File: src/rtl/fifo_flags_if.sv
// Handshake/data bundle between a producer/consumer and the fifo_flags FIFO.
// The master modport is the user side; the slave modport is the FIFO side.
interface fifo_flags_if #(
    parameter int WIDTH = 8,
    parameter int DEPTH = 16
);
    localparam int CW = $clog2(DEPTH) + 1;

    logic             w_en;
    logic             r_en;
    logic [WIDTH-1:0] din;
    logic [WIDTH-1:0] dout;
    logic             rd_valid;
    logic             full;
    logic             empty;
    logic             almost_full;
    logic             almost_empty;
    logic [CW-1:0]    count;
    logic             overflow;
    logic             underflow;

    modport master (
        output w_en, r_en, din,
        input  dout, rd_valid, full, empty, almost_full, almost_empty,
               count, overflow, underflow
    );

    modport slave (
        input  w_en, r_en, din,
        output dout, rd_valid, full, empty, almost_full, almost_empty,
               count, overflow, underflow
    );
endinterface

File: src/rtl/fifo_flags.sv
// Single-clock FIFO with fill count, almost-full/almost-empty thresholds and error pulses.
// Define FIFO_FWFT_EN for first-word-fall-through reads; default is one-cycle registered read.
module fifo_flags #(
    parameter int WIDTH     = 8,
    parameter int DEPTH     = 16,
    parameter int AF_THRESH = 14,
    parameter int AE_THRESH = 2
) (
    input  logic         clk,
    input  logic         rst,
    fifo_flags_if.slave  bus
);
    localparam int AW = $clog2(DEPTH);
    localparam int CW = AW + 1;
    localparam logic [CW-1:0] DEPTH_C = CW'(DEPTH);
    localparam logic [CW-1:0] AF_C    = CW'(AF_THRESH);
    localparam logic [CW-1:0] AE_C    = CW'(AE_THRESH);

    logic [WIDTH-1:0] mem [DEPTH];

    logic [AW-1:0] wr_ptr_q, wr_ptr_d;
    logic [AW-1:0] rd_ptr_q, rd_ptr_d;
    logic [CW-1:0] count_q, count_d;
    logic          full_q, full_d;
    logic          empty_q, empty_d;
    logic          almost_full_q, almost_full_d;
    logic          almost_empty_q, almost_empty_d;
    logic          overflow_q, overflow_d;
    logic          underflow_q, underflow_d;
    logic          w_acc, r_acc;
`ifndef FIFO_FWFT_EN
    logic [WIDTH-1:0] dout_q, dout_d;
    logic             rd_valid_q, rd_valid_d;
`endif

    always_comb begin
        // NOTE: every _d gets its hold value first so no path through this block infers a latch.
        wr_ptr_d       = wr_ptr_q;
        rd_ptr_d       = rd_ptr_q;
        count_d        = count_q;
`ifndef FIFO_FWFT_EN
        dout_d         = dout_q;
        rd_valid_d     = 1'b0;
`endif

        // A pop frees a slot in the same edge, so a full FIFO can still take a write.
        r_acc = bus.r_en & ~empty_q;
        w_acc = bus.w_en & (~full_q | r_acc);

        if (w_acc) wr_ptr_d = wr_ptr_q + AW'(1);
        if (r_acc) begin
            rd_ptr_d = rd_ptr_q + AW'(1);
`ifndef FIFO_FWFT_EN
            dout_d     = mem[rd_ptr_q];
            rd_valid_d = 1'b1;
`endif
        end

        case ({w_acc, r_acc})
            2'b10:   count_d = count_q + CW'(1);
            2'b01:   count_d = count_q - CW'(1);
            default: count_d = count_q;
        endcase

        full_d         = (count_d == DEPTH_C);
        empty_d        = (count_d == '0);
        almost_full_d  = (count_d >= AF_C);
        almost_empty_d = (count_d <= AE_C);
        overflow_d     = bus.w_en & ~w_acc;
        underflow_d    = bus.r_en & ~r_acc;
    end

    always_ff @(posedge clk) begin
        // NOTE: sequential state uses non-blocking assignments so every flop samples pre-edge values.
        if (rst) begin
            wr_ptr_q       <= '0;
            rd_ptr_q       <= '0;
            count_q        <= '0;
            full_q         <= 1'b0;
            empty_q        <= 1'b1;
            almost_full_q  <= 1'b0;
            almost_empty_q <= 1'b1;
            overflow_q     <= 1'b0;
            underflow_q    <= 1'b0;
`ifndef FIFO_FWFT_EN
            dout_q         <= '0;
            rd_valid_q     <= 1'b0;
`endif
        end else begin
            wr_ptr_q       <= wr_ptr_d;
            rd_ptr_q       <= rd_ptr_d;
            count_q        <= count_d;
            full_q         <= full_d;
            empty_q        <= empty_d;
            almost_full_q  <= almost_full_d;
            almost_empty_q <= almost_empty_d;
            overflow_q     <= overflow_d;
            underflow_q    <= underflow_d;
`ifndef FIFO_FWFT_EN
            dout_q         <= dout_d;
            rd_valid_q     <= rd_valid_d;
`endif
        end
    end

    // NOTE: storage is deliberately not reset; the pointers alone define which entries are live.
    always_ff @(posedge clk) begin
        if (!rst && w_acc) mem[wr_ptr_q] <= bus.din;
    end

`ifdef FIFO_FWFT_EN
    assign bus.dout     = mem[rd_ptr_q];
    assign bus.rd_valid = ~empty_q;
`else
    assign bus.dout     = dout_q;
    assign bus.rd_valid = rd_valid_q;
`endif
    assign bus.count        = count_q;
    assign bus.full         = full_q;
    assign bus.empty        = empty_q;
    assign bus.almost_full  = almost_full_q;
    assign bus.almost_empty = almost_empty_q;
    assign bus.overflow     = overflow_q;
    assign bus.underflow    = underflow_q;
endmodule

File: src/flat_wrapper.sv
// flat-port wrapper written by rule: the top's interface ports become plain ports
module fifo_flags_flat 
#(
    parameter int WIDTH     = 8,
    parameter int DEPTH     = 16,
    parameter int AF_THRESH = 14,
    parameter int AE_THRESH = 2
)
  (clk, rst, bus_w_en, bus_r_en, bus_din, bus_dout, bus_rd_valid, bus_full, bus_empty, bus_almost_full, bus_almost_empty, bus_count, bus_overflow, bus_underflow);
  fifo_flags_if #(.WIDTH(WIDTH), .DEPTH(DEPTH)) bus_i ();
  input  logic clk;
  input  logic rst;
  input wire logic [$bits(bus_i.w_en)-1:0] bus_w_en;
  input wire logic [$bits(bus_i.r_en)-1:0] bus_r_en;
  input wire logic [$bits(bus_i.din)-1:0] bus_din;
  output wire logic [$bits(bus_i.dout)-1:0] bus_dout;
  output wire logic [$bits(bus_i.rd_valid)-1:0] bus_rd_valid;
  output wire logic [$bits(bus_i.full)-1:0] bus_full;
  output wire logic [$bits(bus_i.empty)-1:0] bus_empty;
  output wire logic [$bits(bus_i.almost_full)-1:0] bus_almost_full;
  output wire logic [$bits(bus_i.almost_empty)-1:0] bus_almost_empty;
  output wire logic [$bits(bus_i.count)-1:0] bus_count;
  output wire logic [$bits(bus_i.overflow)-1:0] bus_overflow;
  output wire logic [$bits(bus_i.underflow)-1:0] bus_underflow;
  assign bus_i.w_en = bus_w_en;
  assign bus_i.r_en = bus_r_en;
  assign bus_i.din = bus_din;
  assign bus_dout = bus_i.dout;
  assign bus_rd_valid = bus_i.rd_valid;
  assign bus_full = bus_i.full;
  assign bus_empty = bus_i.empty;
  assign bus_almost_full = bus_i.almost_full;
  assign bus_almost_empty = bus_i.almost_empty;
  assign bus_count = bus_i.count;
  assign bus_overflow = bus_i.overflow;
  assign bus_underflow = bus_i.underflow;
  fifo_flags #(.WIDTH(WIDTH), .DEPTH(DEPTH), .AF_THRESH(AF_THRESH), .AE_THRESH(AE_THRESH)) u_core (.clk(clk), .rst(rst), .bus(bus_i));
endmodule
File: config.mk
export PLATFORM = asap7
export DESIGN_NAME = fifo_flags_flat
export DESIGN_NICKNAME = d
export VERILOG_FILES = /design/src/rtl/fifo_flags_if.sv /design/src/rtl/fifo_flags.sv /design/src/flat_wrapper.sv
export SDC_FILE = /design/constraint.sdc
export NUM_CORES = 1
export LEC_CHECK = 0
export BUFFER_PORTS_ARGS = -buffer_cell BUFx2_ASAP7_75t_R
export CAP_MARGIN = 25
export CELL_PAD_IN_SITES_DETAIL_PLACEMENT = 2
export CELL_PAD_IN_SITES_GLOBAL_PLACEMENT = 2
export CORE_UTILIZATION = 46
export CORNER = WC
export CTS_BUF_LIST = BUFx4_ASAP7_75t_R
export CTS_CLUSTER_DIAMETER = 10
export DETAILED_ROUTE_END_ITERATION = 7
export GPL_TIMING_DRIVEN = 0
export PLACE_DENSITY = 0.95
export SLEW_MARGIN = 20
export SYNTH_ARGS = -nofsm -noshare
export SYNTH_HDL_FRONTEND = slang
export SYNTH_SLANG_ARGS = --single-unit
File: constraint.sdc
# times in ps, capacitances in fF
create_clock -name clk -period 930 [get_ports clk]
set_input_delay 186 -clock clk [delete_from_list [all_inputs] [get_ports clk]]
set_output_delay 186 -clock clk [all_outputs]
set_load 3 [all_outputs]
==> results_dict.tcl, run 1 <==
set metrics [dict create \
    power.leakage_nw 1588 \
    finalCritPeriodShare 0.5769 \
    synth_area_leaders "DFFHQNx1, AO21x1, NAND2x1, NOR2x1, OA21x2" \
    tritoncts "done" \
    vdd_ir_drop_max_v 0.001555 \
    yosys_warnings 1 \
    post_drt_wl_per_cell_um 2.717 \
    drive_gt1_frac 0.3345 \
    layout_commonest_cell "DFFHQNx1" \
    cts.htree.levels 4 \
    worstSetupPathType "flip-flop to flip-flop" \
    whs_ps 96.71 \
    grt_pass1_wl_mm 4.053 \
    p_clk_frac 0.244 \
    port_buffers 31 \
    synthToLayoutAreaGrowth_pct 8.491 \
    dp_cells 968 \
    gp_routability_congestion 0.5743 \
    synth_xor_area_frac 0.01025 \
    final_cells 1000 \
    cts_setup_buffers 0 \
    seq_area_sq_um 45.49 \
    multi_input_area_sq_um 52.15 \
    worstPathRequired_ps 1028 \
    die_y_um 17.43 \
    grt_overflow 0 \
    run_status "complete, no violations" \
    finalSetupViolations 0 \
    power_uw 389.9 \
    clk_pin_slew_ps 43 \
    hold_path.class "flip-flop to flip-flop" \
    start_util 0.4708 \
    synth_comb_area_leader "compound AO/OA/AOI/OAI gates" \
    synthCells 825 \
    end_kind "flip-flop" \
    final_hold_viol_count 0 \
    synthSimpleGateAreaFrac 0.2285 \
    finalNetCount 888 \
    slew-limit-headroom 0.5904 \
    n_antenna_cell 0 \
    netSwitchingPower_uw 118.0 \
    cts_root_buffer "BUFx4" \
    clk_path_buf_depth 2 \
    finalWirelength_mm 2.717 \
    power_frac_comb 0.245 \
    cp-start-kind "flip-flop" \
    place_area_sq_um 115.1 \
    gr-usage-all-layers 0.1092 \
    switching_share 0.3027 \
    p_seq_frac 0.510 \
    ant_nets 0 \
    grt_max_degree 17 \
    firstDrtPassIters 4 \
    worst_slew_pin_slew_ps 131.1 \
    wl_m3_mm 1.420 \
    die-area_sq_um 303.9 \
    drtIter0Drc 124 \
    rsz0062_at_grt "false" \
    clock_latency_ps 115 \
    synth_top_area_share 0.4152 \
    p_int_uw 270.3 \
    grt_pass1_vias 7260 \
    layout_common_cells "DFFHQNx1, AO21x1, NAND2x1" \
    synth_compound_area_frac 0.2354 \
    drc 0 \
    cap_violations 0 \
    finalClockSkew_ps 8.994 \
    wl_m2_mm 1.058 \
    syn_area_per_cell_sq_um 0.1328 \
    netlist_area_sq_um 109.6 \
    max_freq_mhz 1864 \
    row_count 56 \
    clock_sinks 156 \
    final_area_sq_um 118.9 \
    syn_nets 838 \
    place_hpwl_mm 1.956 \
    numCtsBuffers 17 \
    core_sq_um 232.7 \
    cp.arrival_ps 634 \
    route.m4.wl_um 197 \
    viasPerCell 7.550 \
    pwr_density_cell_nw_per_um2 3280 \
    cp_max_fo 6 \
    num_vias 7550 \
    ios 32 \
    synth-seq-area-share 0.4152 \
    synth_cell_type_count 35 \
    die_w_um 17.43 \
    nFillCells 1487 \
    synthAdderAreaFrac 0.001863 \
    synth_top_area_cell "DFFHQNx1" \
    cts-resized-gates 0 \
    fin_tns_setup_ps 0 \
    maxSlewViolCount 0 \
    ys_ff_latch 156 \
    fin_crit_ps 536.5 \
    hold_buffers 0 \
]
Yosys cell counts, drive strengths merged:
cell type and instances:
AOI21 1, OA21 50, XNOR2 7, AND3 14, AO31 2, AND2 49
OR5 1, OR2 2, NAND2 86, NOR3 2, OAI22 1, NOR2 77
INV 65, AND5 2, AO221 9, BUF 80, OA221 1, OR3 20
AOI221 16, OA31 1, OA211 40, FA 1, OAI21 2, OR4 11
AO22 1, AO21 113, AND4 15, DFFHQN 156
worst max-delay path, stage by stage (launching register included):
cell,delay [ps]
DFFHQNx1,112
AND2x2,53
AND2x2,47
FAx1,45
INVx1,42
AND4x1,51
AO221x1,64
AND3x1,56
AND4x1,48
kinds of logic after synthesis:
kind of cell / Yosys count
compound gates: 237
xor+xnor: 7
fa+ha+maj: 1
buf+inv: 145
flops: 156
simple gates: 279
metal layers:
layer / vias up / GRT usage / part of all wire
M7: - / 0 / 0
M6: 0 / 0 / 0
M5: 0 / 0.01725 / 0.015
M4: 34 / 0.02417 / 0.073
M3: 304 / 0.2376 / 0.52
M2: 4342 / 0.2475 / 0.39
M1: 2870 / - / -
final timing paths:
| path | start | endpoint | slack, ps | cells past startpoint |
|---|---|---|---|---|
| worst max-delay path | u_core.bus.empty$_SDFF_PP1_ | u_core.bus.full$_SDFF_PP0_ | 394 | 8 |
| worst min-delay path | u_core.mem[11][3]$_DFFE_PP_ | u_core.mem[11][3]$_DFFE_PP_ | 97 | 2 |
| worst max register to register | u_core.bus.empty$_SDFF_PP1_ | u_core.bus.full$_SDFF_PP0_ | 394 | 8 |
| worst min register to register | u_core.mem[11][3]$_DFFE_PP_ | u_core.mem[11][3]$_DFFE_PP_ | 97 | 2 |
through the flow:
| stage | setup WS [ps] | utilization |
|---|---|---|
| global route | 374.9 | 0.5108 |
| floorplan | 360.4 | - |
| detailed placement | 286.0 | 0.4945 |
| CTS | 396.0 | 0.5108 |
| finish | 393.5 | 0.5108 |
| global placement | 292.0 | 0.4945 |
sequential cells by signal, summed over array words and instances (netlist names):
name and count:
u_core.bus.almost_empty 1, u_core.bus.almost_full 1, u_core.bus.count 5, u_core.bus.dout 8
u_core.bus.empty 1, u_core.bus.full 1, u_core.bus.overflow 1, u_core.bus.rd_valid 1
u_core.bus.underflow 1, u_core.mem 128, u_core.rd_ptr_q 4, u_core.wr_ptr_q 4
layout make-up:
type,instances,area share
clock buffer,17,0.01460
timing repair buffer,31,0.01901
multi-input combinational,524,0.4388
sequential,156,0.3827
tap,112,0.02748
clock inverter,15,0.01717
buffer,80,0.07630
inverter,65,0.02392
power groups by stage:
stage / Combinational [mW] / Clock [mW] / Sequential (mW)
CTS: 0.0958 / 0.0958 / 0.199
floorplan: 0.0790 / 0 / 0.204
global route: 0.0996 / 0.100 / 0.200
detailed placement: 0.0950 / 0 / 0.206
global placement: 0.0930 / 0 / 0.205
finish: 0.0957 / 0.0953 / 0.199
(Power assumes the default switching activity.)
==> inputs of run 2 (changes only) <==
--- a/config.mk
+++ b/config.mk
@@ -5,17 +5,18 @@
 export SDC_FILE = /design/constraint.sdc
 export NUM_CORES = 1
 export LEC_CHECK = 0
+export ABC_AREA = 1
 export BUFFER_PORTS_ARGS = -buffer_cell BUFx2_ASAP7_75t_R
 export CAP_MARGIN = 25
 export CELL_PAD_IN_SITES_DETAIL_PLACEMENT = 2
 export CELL_PAD_IN_SITES_GLOBAL_PLACEMENT = 2
-export CORE_UTILIZATION = 46
+export CORE_UTILIZATION = 38
 export CORNER = WC
 export CTS_BUF_LIST = BUFx4_ASAP7_75t_R
 export CTS_CLUSTER_DIAMETER = 10
 export DETAILED_ROUTE_END_ITERATION = 7
 export GPL_TIMING_DRIVEN = 0
-export PLACE_DENSITY = 0.95
+export PLACE_DENSITY = 0.86
 export SLEW_MARGIN = 20
 export SYNTH_ARGS = -nofsm -noshare
 export SYNTH_HDL_FRONTEND = slang
==> constraint.sdc (replaced) <==
# times in ps, capacitances in fF
create_clock -name clk -period 490 [get_ports clk]
set_input_delay 98 -clock clk [delete_from_list [all_inputs] [get_ports clk]]
set_output_delay 98 -clock clk [all_outputs]
set_load 3 [all_outputs]
==> results_dict.tcl, run 2 <==
set metrics [dict create \
    run_status "complete, no violations" \
    finalCritPeriodShare 0.9509 \
    synthArstFlopShare 0 \
    n_antenna_cell 0 \
    die_y_um 19.34 \
    synthCells 926 \
    maxSlewViolCount 0 \
    finalClockSkew_ps 10.93 \
    yosys_warnings 1 \
    slew-limit-headroom 0.4925 \
    gp_routability_congestion 0.5881 \
    synth_top_area_share 0.3982 \
    grt_pass1_vias 7912 \
    rrSetupSlack_ps 24 \
    synth-seq-area-share 0.3982 \
    die_w_um 19.34 \
    nFillCells 1839 \
    vdd_ir_drop_max_v 0.002157 \
    finalWirelength_mm 3.095 \
    synthToLayoutAreaGrowth_pct 9.777 \
    num_vias 8464 \
    clock_latency_ps 120 \
    power_uw 938.9 \
    tritoncts "done" \
    port_buffers 30 \
    cts.htree.levels 4 \
    max_freq_mhz 2146 \
    clock_sinks 156 \
    netlist_area_sq_um 114.2 \
    place_hpwl_mm 2.259 \
    synth_cell_type_count 32 \
    row_count 63 \
    hold_end "u_core.mem[11][1]$_DFFE_PP_" \
    fin_crit_ps 465.9 \
    worstPathRequired_ps 583 \
    cap_violations 0 \
    cp.arrival_ps 559 \
    ys.flop_type "DFFHQNx1" \
    rr_worst_depth 7 \
    layout_commonest_cell "AO21x1" \
    grt_pass1_wl_mm 4.562 \
    start_util 0.3886 \
    clk_pin_slew_ps 47 \
    r2r-start "u_core.wr_ptr_q[0]$_SDFFE_PP0P_" \
    syn_nets 939 \
    final_hold_viol_count 0 \
    end_kind "flip-flop" \
    worstSetupPathType "flip-flop to flip-flop" \
    ys_ff_latch 156 \
    yosysMostFrequentCell "AO21x1" \
    numCtsBuffers 17 \
    firstDrtPassIters 3 \
    power.leakage_nw 1555 \
    die-area_sq_um 374.0 \
    clk_path_buf_depth 2 \
    cp-start-kind "flip-flop" \
    pwr_density_cell_nw_per_um2 7487 \
    synth_area_leaders "DFFHQNx1, AO21x1, NAND2x1, OR3x1, AOI21x1" \
    drc 0 \
    synth_top_area_cell "DFFHQNx1" \
    rsz0062_at_grt "false" \
    hold_depth 2 \
    post_drt_wl_per_cell_um 2.751 \
    cts_root_buffer "BUFx4" \
    core_sq_um 293.9 \
    gr-usage-all-layers 0.1015 \
    r2r-end "u_core.mem[2][0]$_DFFE_PP_" \
    grt_overflow 0 \
    syn_area_per_cell_sq_um 0.1234 \
    ant_nets 0 \
    layout_common_cells "AO21x1, DFFHQNx1, NAND2x1" \
    hold_path.class "input port to flip-flop" \
    viasPerCell 7.524 \
    finalSetupViolations 0 \
    min_from "bus_din[1]" \
    drive_gt1_frac 0.2282 \
    regMostFlops "u_core.mem" \
    ios 32 \
    worst_slew_pin_slew_ps 162.4 \
    fin_tns_setup_ps 0 \
    drtIter0Drc 172 \
    grt_max_degree 17 \
    largest_reg_flops 128 \
    finalNetCount 999 \
    cp_max_fo 10 \
    synth.cells.most_frequent "AO21x1, DFFHQNx1, NAND2x1" \
]
run 2: cell count changes after synthesis, moves of 18 or more:
cell and delta:
AND2x2 -38, OR3x1 +82, AO21x1 +55, OA211x2 -29, NOR2x1 -24, AOI21x1 +53, BUFx3 -18, BUFx2 +34
NAND2x1 +33
run 2: final cells by class:
cell class	instances	area, sq um	share of cell area
plain buffers	74	6.211	0.04953
clock inverters	15	2.639	0.02104
flip-flops and latches	156	45.49	0.3627
well taps	126	3.674	0.02930
inverters	81	3.674	0.02930
multi-input cells	615	58.92	0.4698
clock buffers	17	1.735	0.01384
repair buffers	41	3.062	0.02442
run 2: worst max-delay path by stage:
stage                     depth (start not counted)                             from  slack, ps                                end
after floorplan                                   9      u_core.bus.empty$_SDFF_PP1_         39  u_core.bus.almost_full$_SDFF_PP0_
after global placement                           10                         bus_r_en        -41  u_core.bus.almost_full$_SDFF_PP0_
after detailed placement                         10                         bus_r_en        -44  u_core.bus.almost_full$_SDFF_PP0_
after CTS                                         7      u_core.bus.empty$_SDFF_PP1_          4        u_core.mem[15][6]$_DFFE_PP_
after global routing                              7  u_core.wr_ptr_q[0]$_SDFFE_PP0P_          3         u_core.mem[2][2]$_DFFE_PP_
final                                             7  u_core.wr_ptr_q[0]$_SDFFE_PP0P_         24         u_core.mem[2][0]$_DFFE_PP_
run 2: logic make-up after synthesis:
| logic type | count (synthesis) | share of synthesized area |
|---|---|---|
| AND/OR/NAND/NOR | 316 | 0.2534 |
| AO/OA/AOI/OAI | 295 | 0.2559 |
| flip-flops | 156 | 0.3982 |
| buffers and inverters | 155 | 0.08653 |
| XOR/XNOR | 3 | 0.004212 |
| adder cells (fa/ha/maj) | 1 | 0.001787 |
run 2: routing by layer:
metal	vias up	routed length, um	GRT usage
M1	3197	-	-
M2	4875	1326	0.2535
M3	363	1520	0.2056
M4	29	212	0.01294
M5	0	36	0.01962
M6	0	0	0
M7	-	0	0
run 2: repair_timing:
action / in CTS / in global routing
hold endpoints to repair: 0 / 2
endpoints found under the setup margin: 9 / 28
pin swaps: 1 / 2
gates cloned: 0 / 0
setup buffers: 2 / 7
hold buffers: 0 / 2
gates resized for setup: 1 / 0
run 2: critical path, cell delays in order, from the launching register on:
cell and delay (ps):
DFFHQNx1 80, BUFx2 44, INVx1 21, NOR2x1 79
INVx1 77, BUFx2 68, OR3x1 53, NAND2x1 18
run 2: through the flow:
step / hold WS, ps / utilization / instances / cell area (sq um) / setup slack (ps)
after floorplan: 90.27 / - / 926 / 114.2 / 39.30
after global routing: 8.022 / 0.4266 / 1125 / 125.4 / 2.984
after detailed placement: 93.43 / 0.4086 / 1082 / 120.1 / -43.99
final: 16.13 / 0.4266 / 1125 / 125.4 / 24.05
after global placement: 92.73 / 0.4086 / 1082 / 120.1 / -40.77
after CTS: 2.691 / 0.4242 / 1116 / 124.7 / 4.267
run 2: report_power, final:
group | internal, mW | switching [mW]
combinational | 0.140 | 0.180
sequential | 0.390 | 0.0325
clock | 0.0661 | 0.129
total | 0.596 | 0.341
==> inputs of run 3 (changes only) <==
--- a/config.mk
+++ b/config.mk
@@ -7,16 +7,15 @@
 export LEC_CHECK = 0
 export ABC_AREA = 1
 export BUFFER_PORTS_ARGS = -buffer_cell BUFx2_ASAP7_75t_R
-export CAP_MARGIN = 25
+export CAP_MARGIN = 5
 export CELL_PAD_IN_SITES_DETAIL_PLACEMENT = 2
 export CELL_PAD_IN_SITES_GLOBAL_PLACEMENT = 2
-export CORE_UTILIZATION = 38
+export CORE_UTILIZATION = 37
 export CORNER = WC
-export CTS_BUF_LIST = BUFx4_ASAP7_75t_R
 export CTS_CLUSTER_DIAMETER = 10
 export DETAILED_ROUTE_END_ITERATION = 7
 export GPL_TIMING_DRIVEN = 0
-export PLACE_DENSITY = 0.86
+export PLACE_DENSITY = 0.85
 export SLEW_MARGIN = 20
 export SYNTH_ARGS = -nofsm -noshare
 export SYNTH_HDL_FRONTEND = slang
==> constraint.sdc (replaced) <==
# times in ps, capacitances in fF
create_clock -name clk -period 490 [get_ports clk]
set_input_delay 98 -clock clk [delete_from_list [all_inputs] [get_ports clk]]
set_output_delay 98 -clock clk [all_outputs]
set_load 5 [all_outputs]
==> results_dict.tcl, run 3 (synthesized netlist as in run 2, its figures left out) <==
set metrics [dict create \
    rsz0062_at_grt "false" \
    core_sq_um 302.3 \
    p_seq_frac 0.404 \
    cpMaxStageDelayCell "DFFHQNx1" \
    min_from "bus_din[1]" \
    clock_sinks 156 \
    finalClockSkew_ps 8.014 \
    switching_share 0.3172 \
    firstDrtPassIters 4 \
    place_area_sq_um 120.2 \
    nFillCells 1881 \
    drive_gt1_frac 0.2230 \
    max_stage_delay_ps 92 \
    num_vias 8331 \
    finalCritPeriodShare 0.9662 \
    viasPerCell 7.445 \
    ios 32 \
    fin_tns_setup_ps 0 \
    cts.htree.levels 4 \
    worst_slew_pin_slew_ps 182.3 \
    die-area_sq_um 383.0 \
    power_frac_comb 0.305 \
    cpLargestDelayFamily "simple AND/OR/NAND/NOR gates" \
    power.leakage_nw 1612 \
    final_area_sq_um 126.5 \
    ant_nets 0 \
    n_antenna_cell 0 \
    gr-usage-all-layers 0.09767 \
    tritoncts "done" \
    finalNetCount 992 \
    route.m4.wl_um 164 \
    start_util 0.3778 \
    grt_max_degree 17 \
    largest_reg_flops 128 \
    whs_ps 14.45 \
    run_status "complete, no violations" \
    dr.max_layer_used "M5" \
    port_buffers 30 \
    wl_m3_mm 1.529 \
    layout_common_cells "AO21x1, DFFHQNx1, NAND2x1" \
    netSwitchingPower_uw 335.1 \
    cts_root_buffer "BUFx4" \
    clock_latency_ps 127 \
    maxSlewViolCount 0 \
    post_drt_wl_per_cell_um 2.723 \
    final_hold_viol_count 0 \
    clk_pin_slew_ps 23 \
    pwr_density_cell_nw_per_um2 8353 \
    hold_path.class "input port to flip-flop" \
    place_hpwl_mm 2.269 \
    regMostFlops "u_core.mem" \
    end_kind "flip-flop" \
    grt_pass1_vias 7769 \
    p_int_uw 719.9 \
    finalSetupViolations 0 \
    die_w_um 19.57 \
    clk_path_buf_depth 2 \
    numCtsBuffers 17 \
    critPathBufInv 2 \
    row_count 64 \
    crit_start "u_core.bus.empty$_SDFF_PP1_" \
    p_clk_frac 0.291 \
    worstPathCellList "NAND2x2 > AO21x2 > NOR2x2 > AND3x2 > BUFx6f > NAND2x2 > BUFx6f > NAND2x1 > OA21x2" \
    r2r-start "u_core.bus.empty$_SDFF_PP1_" \
    worstSetupPathType "flip-flop to flip-flop" \
    max_freq_mhz 2112 \
    cp_max_fo 10 \
    die_y_um 19.57 \
    layout_commonest_cell "AO21x1" \
    synthToLayoutAreaGrowth_pct 10.73 \
    drtIter0Drc 214 \
    grt_pass1_wl_mm 4.569 \
    cap_violations 0 \
    finalWirelength_mm 3.047 \
    gp_routability_congestion 0.5881 \
    grt_overflow 0 \
    cp-start-kind "flip-flop" \
    vdd_ir_drop_max_v 0.001950 \
    cp.arrival_ps 578 \
    fin_crit_ps 473.4 \
    slew-limit-headroom 0.4304 \
    drc 0 \
    wl_m2_mm 1.316 \
    worstPathRequired_ps 595 \
]
[run 3: worst paths after layout]
kind	end	slack (ps)	cells past startpoint
worst min register to register	u_core.mem[13][0]$_DFFE_PP_	94	2
worst max-delay path	u_core.mem[12][0]$_DFFE_PP_	17	9
worst min-delay path	u_core.mem[10][1]$_DFFE_PP_	14	2
worst max register to register	u_core.mem[12][0]$_DFFE_PP_	17	9
[run 3: repair_timing]
action | in CTS | in global routing
resized for setup | 1 | 1
endpoints found under the hold margin | 0 | 2
setup buffers | 1 | 1
hold buffers | 0 | 2
pin swaps | 1 | 0
endpoints found under the setup margin | 5 | 27
[run 3: per-stage QoR]
| step | power (mW) | std cells | utilization | worst slack [ps] |
|---|---|---|---|---|
| global placement | 0.7541 | 1084 | 0.3974 | -22.43 |
| floorplan | 0.6962 | 926 | - | 38.48 |
| global route | 1.087 | 1119 | 0.4184 | 0.9788 |
| detailed placement | 0.7592 | 1084 | 0.3974 | -27.60 |
| CTS | 1.060 | 1116 | 0.4176 | 7.206 |
| finish | 1.057 | 1119 | 0.4184 | 16.58 |
[run 3: metal layers]
layer  vias up  track usage
M5           0      0.01821
M3         320       0.2019
M7           -            0
M6           0            0
M2        4797       0.2365
M4          32      0.01592
M1        3182            -
[run 3: final cells by class]
| cell class | instances | area, sq um | share of cell area |
|---|---|---|---|
| plain buffers | 74 | 6.211 | 0.04910 |
| clock buffers | 26 | 5.555 | 0.04391 |
| inverters | 81 | 3.689 | 0.02916 |
| multi-input cells | 615 | 58.92 | 0.4658 |
| repair buffers | 34 | 2.479 | 0.01959 |
| clock inverters | 5 | 0.4228 | 0.003343 |
| flip-flops and latches | 156 | 45.49 | 0.3596 |
| well taps | 128 | 3.732 | 0.02951 |
[run 3: power groups by stage]
stage | combinational, mW | sequential (mW) | clock [mW]
after detailed placement | 0.321 | 0.438 | 0
after global placement | 0.317 | 0.437 | 0
after CTS | 0.323 | 0.428 | 0.309
after global routing | 0.339 | 0.430 | 0.318
after floorplan | 0.264 | 0.432 | 0
final | 0.322 | 0.427 | 0.307
